$ cat src/rtl/serial_frame_rx_pkg.sv
// Shared definitions for the single-wire serial link (receiver and transmitter).
package serial_link_pkg;

  typedef enum logic [2:0] {
    IDLE,
    DATA,
    PARITY,
    STOP,
    BREAK
  } link_state_t;

  localparam logic LINE_IDLE = 1'b1;
  localparam logic START_BIT = 1'b0;
  localparam logic STOP_BIT  = 1'b1;

  // 0 = even parity, 1 = odd parity
  localparam logic PARITY_MODE = 1'b0;

  function automatic logic parity_mismatch(input logic parity_bit, input logic running_xor);
    return parity_bit ^ running_xor ^ PARITY_MODE;
  endfunction

endpackage

$ cat src/rtl/serial_frame_rx_if.sv
// Parallel-side handshake of the serial frame receiver.
interface serial_frame_rx_if #(
  parameter int DATA_W = 8
);
  logic [DATA_W-1:0] rx_data;
  logic              rx_valid;
  logic              rx_ready;
  logic              parity_err;
  logic              frame_err;
  logic              overrun;

  modport master (
    output rx_data, rx_valid, parity_err, frame_err, overrun,
    input  rx_ready
  );

  modport slave (
    input  rx_data, rx_valid, parity_err, frame_err, overrun,
    output rx_ready
  );
endinterface

$ cat src/rtl/serial_frame_rx_sync_chain.sv
// Multi-flop synchroniser; resets to the idle line level so reset never looks like a start bit.
module sync_chain
  import serial_link_pkg::*;
#(
  parameter int SYNC_STAGES = 2
) (
  input  logic clk,
  input  logic reset,
  input  logic d,
  output logic q
);
  logic [SYNC_STAGES-1:0] ff;

  always_ff @(posedge clk or negedge reset) begin
    if (!reset) ff <= {SYNC_STAGES{LINE_IDLE}};
    else        ff <= {ff[SYNC_STAGES-2:0], d};
  end

  assign q = ff[SYNC_STAGES-1];
endmodule

$ cat src/rtl/serial_frame_rx.sv
// Serial frame receiver: start detect, LSB-first shift, optional parity, stop check, valid/ready out.
//   state  | meaning
//   IDLE   | line idle, waiting for start bit
//   DATA   | shifting in payload bits
//   PARITY | sampling the parity bit
//   STOP   | sampling stop bit, deliver or flag
//   BREAK  | bad stop seen, wait for line to return high
module serial_frame_rx
  import serial_link_pkg::*;
#(
  parameter int DATA_W      = 8,
  parameter bit PARITY_EN   = 1'b1,
  parameter int SYNC_STAGES = 2
) (
  input  logic                 clk,
  input  logic                 reset,
  input  logic                 serial_in,
  serial_frame_rx_if.master    rx
);
  localparam int CNT_W = (DATA_W > 1) ? $clog2(DATA_W) : 1;

  logic              s;
  link_state_t       state, state_nxt;
  logic [CNT_W-1:0]  cnt;
  logic [DATA_W-1:0] shift;
  logic              run_xor;
  logic              mismatch;
  logic              last_bit;
  logic              deliver;
  logic              drop;

  sync_chain #(.SYNC_STAGES(SYNC_STAGES)) u_sync (
    .clk   (clk),
    .reset (reset),
    .d     (serial_in),
    .q     (s)
  );

  assign last_bit = (cnt == CNT_W'(DATA_W - 1));

  always_ff @(posedge clk or negedge reset) begin
    if (!reset) state <= IDLE;
    else        state <= state_nxt;
  end

  always_comb begin
    state_nxt = state;
    deliver   = 1'b0;
    drop      = 1'b0;
    case (state)
      IDLE:   if (s == START_BIT) state_nxt = DATA;
      DATA:   if (last_bit) state_nxt = PARITY_EN ? PARITY : STOP;
      PARITY: state_nxt = STOP;
      STOP: begin
        if (s == STOP_BIT) begin
          state_nxt = IDLE;
          deliver   = !rx.rx_valid || rx.rx_ready;
          drop      = rx.rx_valid && !rx.rx_ready;
        end else begin
          state_nxt = BREAK;
        end
      end
      BREAK:  if (s == LINE_IDLE) state_nxt = IDLE;
      default: state_nxt = IDLE;
    endcase
  end

  always_ff @(posedge clk or negedge reset) begin
    if (!reset) begin
      cnt           <= '0;
      shift         <= '0;
      run_xor       <= 1'b0;
      mismatch      <= 1'b0;
      rx.rx_data    <= '0;
      rx.rx_valid   <= 1'b0;
      rx.parity_err <= 1'b0;
      rx.frame_err  <= 1'b0;
      rx.overrun    <= 1'b0;
    end else begin
      rx.frame_err <= (state == STOP) && (s != STOP_BIT);
      rx.overrun   <= drop;

      case (state)
        IDLE: begin
          cnt      <= '0;
          run_xor  <= 1'b0;
          mismatch <= 1'b0;
        end
        DATA: begin
          shift[cnt] <= s;
          run_xor    <= run_xor ^ s;
          cnt        <= cnt + 1'b1;
        end
        PARITY: mismatch <= parity_mismatch(s, run_xor);
        default: ;
      endcase

      // a same-edge accept and new delivery keeps rx_valid high
      if (deliver) begin
        rx.rx_data    <= shift;
        rx.parity_err <= mismatch;
        rx.rx_valid   <= 1'b1;
      end else if (rx.rx_valid && rx.rx_ready) begin
        rx.rx_valid   <= 1'b0;
      end
    end
  end
endmodule

$ cat src/flat_wrapper.sv
// flat-port wrapper written by rule: the top's interface ports become plain ports
module serial_frame_rx_flat import serial_link_pkg::*;
#(
  parameter int DATA_W      = 8,
  parameter bit PARITY_EN   = 1'b1,
  parameter int SYNC_STAGES = 2
)
  (clk, reset, serial_in, rx_rx_data, rx_rx_valid, rx_parity_err, rx_frame_err, rx_overrun, rx_rx_ready);
  serial_frame_rx_if #(.DATA_W(DATA_W)) rx_i ();
  input  logic clk;
  input  logic reset;
  input  logic serial_in;
  output wire logic [$bits(rx_i.rx_data)-1:0] rx_rx_data;
  output wire logic [$bits(rx_i.rx_valid)-1:0] rx_rx_valid;
  output wire logic [$bits(rx_i.parity_err)-1:0] rx_parity_err;
  output wire logic [$bits(rx_i.frame_err)-1:0] rx_frame_err;
  output wire logic [$bits(rx_i.overrun)-1:0] rx_overrun;
  input wire logic [$bits(rx_i.rx_ready)-1:0] rx_rx_ready;
  assign rx_rx_data = rx_i.rx_data;
  assign rx_rx_valid = rx_i.rx_valid;
  assign rx_parity_err = rx_i.parity_err;
  assign rx_frame_err = rx_i.frame_err;
  assign rx_overrun = rx_i.overrun;
  assign rx_i.rx_ready = rx_rx_ready;
  serial_frame_rx #(.DATA_W(DATA_W), .PARITY_EN(PARITY_EN), .SYNC_STAGES(SYNC_STAGES)) u_core (.clk(clk), .reset(reset), .serial_in(serial_in), .rx(rx_i));
endmodule
$ cat config.mk
export PLATFORM = ihp-sg13g2
export DESIGN_NAME = serial_frame_rx_flat
export DESIGN_NICKNAME = d
export VERILOG_FILES = /design/src/rtl/serial_frame_rx_pkg.sv /design/src/rtl/serial_frame_rx_if.sv /design/src/rtl/serial_frame_rx_sync_chain.sv /design/src/rtl/serial_frame_rx.sv /design/src/flat_wrapper.sv
export SDC_FILE = /design/constraint.sdc
export NUM_CORES = 1
export LEC_CHECK = 0
export ABC_AREA = 1
export ABC_CLOCK_PERIOD_IN_PS = 1050
export BUFFER_PORTS_ARGS = -buffer_cell sg13g2_buf_1
export CELL_PAD_IN_SITES_DETAIL_PLACEMENT = 2
export CELL_PAD_IN_SITES_GLOBAL_PLACEMENT = 2
export CORE_ASPECT_RATIO = 1.25
export CORE_MARGIN = 18
export CORE_UTILIZATION = 39
export CTS_BUF_LIST = sg13g2_buf_4
export DETAILED_ROUTE_END_ITERATION = 7
export PLACE_DENSITY = 0.93
export SLEW_MARGIN = 20
export SYNTH_ARGS = -nofsm -noshare
export SYNTH_HDL_FRONTEND = slang
export SYNTH_SLANG_ARGS = --single-unit
$ cat constraint.sdc
create_clock -name clk -period 1.05 [get_ports clk]
set_input_delay 0.105 -clock clk [delete_from_list [all_inputs] [get_ports clk]]
set_output_delay 0.105 -clock clk [all_outputs]
set_load 0.01 [all_outputs]
---- Word level (Yosys, flattened, before mapping) ----
Index checks and enable logic that the tools add are counted.
word-level totals
  register bits ........................... 30
  input bits .............................. 4
  output and inout bits ................... 12
  word-level logic and storage cells ...... 53
operators by class
  add/subtract/negate cells ............... 1
  $lt $le $gt $ge ......................... 2
  equal/unequal tests ..................... 8
  muxes and demuxes ....................... 17
  bitwise logic cells ..................... 2
  reductions and logical operators ........ 12
operators with widths
  kind                   number
  $pmux W3 S5            1
  $mux W3                4
  $bwmux W8              1
  $mux W1                7
  $eq A3 B2 Y1 const B   2
  $eq A3 B3 Y1 const B   2
  $pmux W3 S2            1
  $reduce_bool A2 Y1     3
  $logic_and A1 B1 Y1    4
  $lt A3 B4 Y1 const B   1
  $ne A2 B2 Y1 const B   2
  $pmux W1 S2            2
  $add A3 B1 Y3 const B  1
  $demux W1 S3           1
  $eq A3 B1 Y1 const B   1
  $ge A3 B1 Y1 const B   1
  $logic_not A3 Y1       1
  $reduce_and A3 Y1      1
  $logic_not A1 Y1       2
  $ne A2 B1 Y1 const B   1
  $logic_or A1 B1 Y1     1
  $not A1 Y1             1
  $xor A1 B1 Y1          1

---- Logic depth before layout (Yosys ltp) ----
Gate-level depths: netlist (run 1).
  depth in word-level cells ............... 5
  depth in mapped cells ................... 6
  gate-level depth less buffers ........... 6

---- By module ----
From an unflattened synthesis (run 1), not the netlist that was laid out.
unflattened totals
  cell total of the unflattened synthesis .. 134
  area, all modules ....................... 2322.4 um^2
by module, submodules not included
  module           times used  cells each  area an instance (um^2)  seq. area each (um^2)
  serial_frame_rx  1           130         2209.9                   1371.7
  sync_chain       1           4           112.5                    98.0

---- Worst setup path after synthesis (run 1) ----
Ideal clock, no wire load.
  path type ............................... register -> register
  start ................................... register u_core.state[2]
  end ..................................... register u_core.shift[4]
  library setup time ...................... 119 ps
  data arrival time ....................... 748 ps
  data required time ...................... 931 ps
  path slack .............................. 182 ps
  stages on the path, launching flop included .. 7
  period minus slack after synthesis ...... 868 ps
  cells stage by stage .................... dfrbpq_1 > buf_8 > nor3_2 > buf_8 > nand3_1 > nand2_1 > nand2_1
on the way
  word-level cells in the longest chain between the ends .. 1
ends and longest elaborated chain
  element                         RTL line               text
  start: declaration              serial_frame_rx.sv:23  link_state_t state, state_nxt;
  start signal: assignment        serial_frame_rx.sv:43  else state <= state_nxt;
  $eq A3 B1 Y1                    serial_frame_rx.sv:83  case (state)
  end signal: indexed assignment  serial_frame_rx.sv:90  shift[cnt] <= s;
  end: declaration                serial_frame_rx.sv:25  logic [DATA_W-1:0] shift;
No other way between the ends.
A chain may end at the register's enable or synchronous reset.

---- Final worst setup path (run 1) ----
  start ................................... register u_core.state[1]
  end ..................................... register u_core.rx.rx_data[6] (netlist name)
on the way
  word-level cells in the longest chain between the ends .. 2
ends and longest elaborated chain
  element       RTL line               text
  $eq A3 B2 Y1  serial_frame_rx.sv:50  case (state)
  $mux W1       serial_frame_rx.sv:50
No other way between the ends.

==> key figures, run 1 <==
Floorplan
  – Rows: 23
  – Total die area: 13300 sq um
  – Die H: 125 um
  – Tap Count: 0
  – I/O pin total: 16
  – Initial Util: 0.398
  – Die W: 107 um
  – Core Area: 6130 sq um

Cells and area
  – Commonest non-fill, non-tap cell in the layout: nand2_1
  – Share of cells above drive strength 1: 0.103
  – Layout overhead on the synthesized area: 14.2%
  – Fin util: 0.455
  – N_diodes: 0
  – Commonest cells after routing, fill and taps aside: nand2_1 (48), dfrbpq_1 (29), buf_1 (26)
  – FF+latch area: 1470 sq um
  – Fin nets: between 150 and 200
  – Filler instances: 409
  – Multi-input logic area: approximately 830 sq um

Routing
  – Post-DRT Antenna Nets: 0
  – DR vias: ~1100
  – Initial DRC count: 59
  – Vias per std cell: around 6.0
  – Final WL: 4.78 mm
  – Pre-antenna DRT Iters: 4
  – WL Metal2: 3.00 mm
  – # DRC: 0
  – Metal4 wire len: around 160 um
  – Top sig layer: Metal5
  – Metal3 routed WL: ~1.6 mm
  – Routed length per instance: 26.0 um

Timing
  – Setup-failing EPs final: 0
  – Endpoints failing hold: 0
  – Clock Skews: 2.02 ps
  – Max Slew Vio Count: 0
  – Period utilisation layout: 0.894
  – Relative slew slack: 0.923
  – Final critical-path required period: 938 ps
  – RSZ-0062 raised after global routing: no
  – Tightest Pin Transition: 194 ps
  – Max-fanout violation count: 0
  – Setup tns final: 0 ps
  – WHS: between 150 and 200 ps
  – Maximum clock frequency: about 1100 MHz

Setup path
  – R2r worst-path depth: 6
  – R2r setup slk: between 100 and 150 ps
  – CP required: approximately 1100 ps
  – R2R Path Start: u_core.state[1]
  – Setup CP Type: reg -> reg
  – Worst r2r dst: u_core.rx.rx_data[6]
  – Critical Path Fanout Max: 8
  – Worst Setup Start Kind: flip-flop
  – Worst Path Arrival: 1030 ps
  – Crit. End Element: flip-flop

Clocking
  – Clk Latency, worst-skew pair: 210 ps
  – Clk pin slew, worst setup/hold paths: 40 ps
  – CTS tree: done
  – CTS buffer count: 9
  – Sink Count: 30
  – Clk buf depth: 2
  – Root buffer cell: buf_4
  – H-tree levels: 3

Power and ir drop
  – Power Total: 3.80 mW
  – Internal power: 2.76 mW
  – VDD IR max: slightly below 7 mV
  – Power share of the clock group: 0.151
  – Switching power: 1.04 mW
  – Pwr Density: 1360 nW/um^2
  – Leak Pwr: around 220 nW
  – Switching Fraction: 0.274
  – Combinational share of power: 0.247
  – Reg power frac: 0.602

Hold path
  – Hold EP: u_core.rx.rx_valid
  – Tightest Hold Check Type: in -> reg
  – Number of cells on the worst hold path: 3
  – Hold Startpoint: rx_rx_ready

Synthesis
  – Post-synth top area cell: dfrbpq_1
  – Post-synth cell types: 17
  – Synth Instances: 146
  – Top-area cell type share of the netlist area: 0.601
  – Post-synthesis sequential area ratio: 0.601
  – #FFs+latches synth: 30
  – Synthesized net count: 150
  – Synth area leaders: dfrbpq_1 (60%), nand2_1 (14%), nand3_1 (6.3%)
  – Mapped Avg Cell Area: 16.7 sq um
  – Post-Syn Area: 2440 sq um
  – Synthesis Warnings: 1

Outcome
  – Run status: finished, final reports clean

Global routing
  – Global-route wire length before repair: 7.92 mm
  – Vias in the first global route: between 1000 and 1500
  – Initial antenna violation count: 0
  – GRT Util Overall: 0.0557
  – GRT overflow: 0
  – Largest net degree at the start of global routing: 9

Placement
  – Post-DP HPWL: approximately 3.6 mm
  – GPL Wtd Cong: about 0.44
  – Buffers added on ports: 15

Job
  – # Max-Cap Violations: 0
-- metrics by stage --
| step | worst slack (ps) | instances | cell area [sq um] |
|---|---|---|---|
| floorplan | 182 | 146 | 2440 |
| global placement | 71.9 | 171 | 2610 |
| detailed placement | 16.9 | 171 | 2610 |
| CTS | 15.5 | 184 | 2780 |
| global route | 6.63 | 184 | 2790 |
| finish | 112 | 184 | 2790 |
-- timing repair --
action	in CTS	in global routing
pin swaps	1	0
setup buffers	1	0
hold endpoints to repair	1	0
endpoints found under the setup margin	3	10
hold buffers	1	0
resized for setup	0	4
-- registers in the layout, summed over array words and instances (netlist names) --
name                  cells
u_core.state              3
u_core.rx.rx_valid        1
u_core.u_sync.ff          2
u_core.rx.rx_data         8
u_core.run_xor            1
u_core.mismatch           1
u_core.shift              8
u_core.cnt                3
u_core.rx.frame_err       1
u_core.rx.overrun         1
u_core.rx.parity_err      1
-- worst max-delay path: stages (launching register included) --
cell	delay, ps
dfrbpq_1	220
nand2_1	100
nor3_2	100
buf_1	110
buf_2	130
nand3_1	100
nand2_1	60
-- layer usage --
| layer | up-vias | track usage |
|---|---|---|
| Metal1 | 578 | - |
| Metal2 | 502 | 0.159 |
| Metal3 | 22 | 0.0681 |
| Metal4 | 2 | 0.00563 |
| Metal5 | - | 0 |
-- worst max path at each step --
| stage | slack, ps | from | depth (start not counted) | endpoint |
|---|---|---|---|---|
| global route | 7 | u_core.state[2] | 5 | u_core.shift[7] |
| global placement | 70 | u_core.state[2] | 4 | u_core.cnt[2] |
| CTS | 20 | u_core.state[0] | 6 | u_core.rx.rx_data[6] |
| detailed placement | 20 | u_core.state[2] | 4 | u_core.cnt[2] |
| floorplan | 180 | u_core.state[2] | 6 | u_core.shift[4] |
| finish | 110 | u_core.state[1] | 6 | u_core.rx.rx_data[6] |
-- cell type report --
cell class,count,area share
repair buffers,33,0.0982
clock buffers,9,0.0468
clock inverters,2,0.00390
flip-flops and latches,30,0.527
multi-input cells,99,0.298
inverters,11,0.0260
-- synth_stat cells --
cell type	number
nand2_1	48
dfrbpq_1	30
nand3_1	17
inv_1	10
nand4_1	8
nor2_1	8
o21ai_1	5
a21oi_1	4
buf_1	3
nand2b_1	3
buf_8	2
nor2b_1	2
nor3_1	2
buf_2	1
inv_8	1
nor3_2	1
xor2_1	1
-- power by group through the flow --
stage | Sequential (mW) | Clock, mW | Combinational (mW)
6_report | 2.29 | 0.576 | 0.939
5_1_grt | 2.33 | 0.640 | 1.07
4_1_cts | 2.29 | 0.587 | 0.935
3_5_place_dp | 2.30 | 0 | 0.891
3_3_place_gp | 2.28 | 0 | 0.828
2_1_floorplan | 2.28 | 0 | 0.613
-- cells by family (layout without fill, tap and decap cells) --
| kind of cell | after synthesis | count (layout) | synth area share |
|---|---|---|---|
| AOI/OAI and AO/OA | 9 | 9 | 0.0334 |
| DFF | 30 | 30 | 0.601 |
| xor gates and xnor gates | 1 | 1 | 0.00594 |
| and+or+nand+nor | 89 | 89 | 0.298 |
| buffers and inverters | 17 | 55 | 0.0616 |
(Power assumes the default switching activity.)
==> run 2: changes to the inputs <==
- CELL_PAD_IN_SITES_DETAIL_PLACEMENT: 2 -> default
- CELL_PAD_IN_SITES_GLOBAL_PLACEMENT: 2 -> default
- CORE_UTILIZATION: 39 -> 50
- PLACE_DENSITY: 0.93 -> 0.83
==> run 2 against run 1 <==
Sequential power barely moved. Global-route usage decreased by 0.94 points. Sequential cell count is the same. Final cell count rose by 1.1%. Non-clock buffer count grew 2. Combinational power shrank 6.8%. Die area decreased by 15%. Wire length fell by 29%. Setup slack worse by 27 ps. Largest power group unchanged. Highest routed layer is now Metal4.
==> key figures, run 2 (synthesized netlist as in run 1, its figures left out) <==
Global routing
  – GRT overflow: 0
  – Largest net degree at the start of global routing: 9
  – GRT Util Overall: 0.0463
  – Initial antenna violation count: 0
  – Global-route wire length before repair: 5.53 mm
  – Vias in the first global route: 982

Clocking
  – Clk pin slew, worst setup/hold paths: 40 ps
  – Sink Count: 30
  – Root buffer cell: buf_4
  – Clk Latency, worst-skew pair: 210 ps
  – CTS buffer count: 9
  – CTS tree: done
  – H-tree levels: 3
  – Clk buf depth: 2

Timing
  – Tightest Pin Transition: 219 ps
  – Maximum clock frequency: ~1000 MHz
  – Final critical-path required period: 966 ps
  – Max Slew Vio Count: 0
  – Setup-failing EPs final: 0
  – Setup tns final: 0 ps
  – Max-fanout violation count: 0
  – RSZ-0062 raised after global routing: no
  – Endpoints failing hold: 0
  – WHS: 149 ps
  – Relative slew slack: 0.913
  – Period utilisation layout: 0.920
  – Clock Skews: ~5.0 ps

Routing
  – Initial DRC count: 36
  – Pre-antenna DRT Iters: 4
  – Routed length per instance: 18.4 um
  – Vias per std cell: 5.66
  – # DRC: 0
  – Final WL: around 3.4 mm
  – DR vias: 1053
  – Post-DRT Antenna Nets: 0

Placement
  – Buffers added on ports: 15
  – Placed inst area: about 2600 sq um
  – GPL Wtd Cong: 0.451
  – Post-DP HPWL: roughly 2.7 mm

Cells and area
  – Commonest cells after routing, fill and taps aside: nand2_1 (48), buf_1 (31), dfrbpq_1 (30)
  – Largest registers: u_core.rx.rx_data x8, u_core.shift x8
  – Commonest non-fill, non-tap cell in the layout: nand2_1
  – Fin util: 0.596
  – Post-route cell area: 2790 sq um
  – N_diodes: 0
  – Share of cells above drive strength 1: 0.0806
  – Layout overhead on the synthesized area: 14.1%
  – Fin nets: 190

Job
  – # Max-Cap Violations: 0

Power and ir drop
  – Leak Pwr: 134 nW
  – Power Total: 3.72 mW
  – VDD IR max: 16.8 mV
  – Pwr Density: ~1300 nW/um^2

Setup path
  – Setup CP Type: reg -> reg
  – CP required: 1130 ps
  – Worst Path Arrival: approximately 1100 ps
  – Crit. End Element: flip-flop
  – Worst Setup Start Kind: flip-flop
  – Critical Path Fanout Max: 7

Floorplan
  – Tap Count: 0
  – I/O pin total: 16
  – Die H: 114 um
  – Die W: 98.5 um
  – Initial Util: 0.522
  – Core Area: 4680 sq um
  – Total die area: 11200 sq um
  – Rows: 20

Outcome
  – Run status: finished, final reports clean

Hold path
  – Tightest Hold Check Type: in -> reg
run 2: changes by cell type in the layout (fill, tap and decap cells not counted):
cell      change
buf_1         +5
buf_2         -3
buf_4         +1
buf_8         -1
dfrbpq_1      +1
dfrbpq_2      -1
run 2: path summary, 6_finish.rpt:
kind	cells after the start	slack, ps	startpoint	endpoint
max reg2reg	5	80	u_core.state[0]	u_core.cnt[2]
min	3	150	rx_rx_ready	u_core.rx.rx_valid
max in group asynchronous	2	560	reset	u_core.cnt[1]
max	5	80	u_core.state[0]	u_core.cnt[2]
min in group asynchronous	1	200	reset	u_core.rx.rx_data[7]
min reg2reg	0	190	u_core.u_sync.ff[0]	u_core.u_sync.ff[1]
run 2: what timing repair did:
item	4_1_cts	5_1_grt
endpoints found under the setup margin	0	20
resized for setup	0	3
hold endpoints to repair	1	0
setup buffers	0	5
hold buffers	1	0
run 2: cell type report:
class / count / area (sq um)
clock buffer: 9 / 131
fill: 238 / 1890
sequential: 30 / 1470
clock inverter: 2 / 10.9
timing repair buffer: 35 / 274
inverter: 11 / 72.6
multi-input combinational: 99 / 831
run 2: per-stage QoR:
stage	worst slack (ps)	cells
after global placement	68.3	169
after CTS	30.9	181
after global routing	11.2	186
after floorplan	182	146
final	84.4	186
after detailed placement	47.6	169
run 2: worst max-delay path: stages, from the launching register on:
cell      delay, ps
dfrbpq_1        240
inv_8            40
nor3_2          190
buf_2           160
nand2b_1        120
a21oi_1          90
run 2: where the power goes:
group / switching [mW] / internal [mW] / total (mW)
combinational: 0.533 / 0.342 / 0.875
clock: 0.248 / 0.318 / 0.566
sequential: 0.171 / 2.10 / 2.28
run 2: per-layer routing:
metal	track usage	wire length [um]
Metal2	0.128	1990
Metal3	0.0652	1300
Metal4	0	122
Metal5	0	0
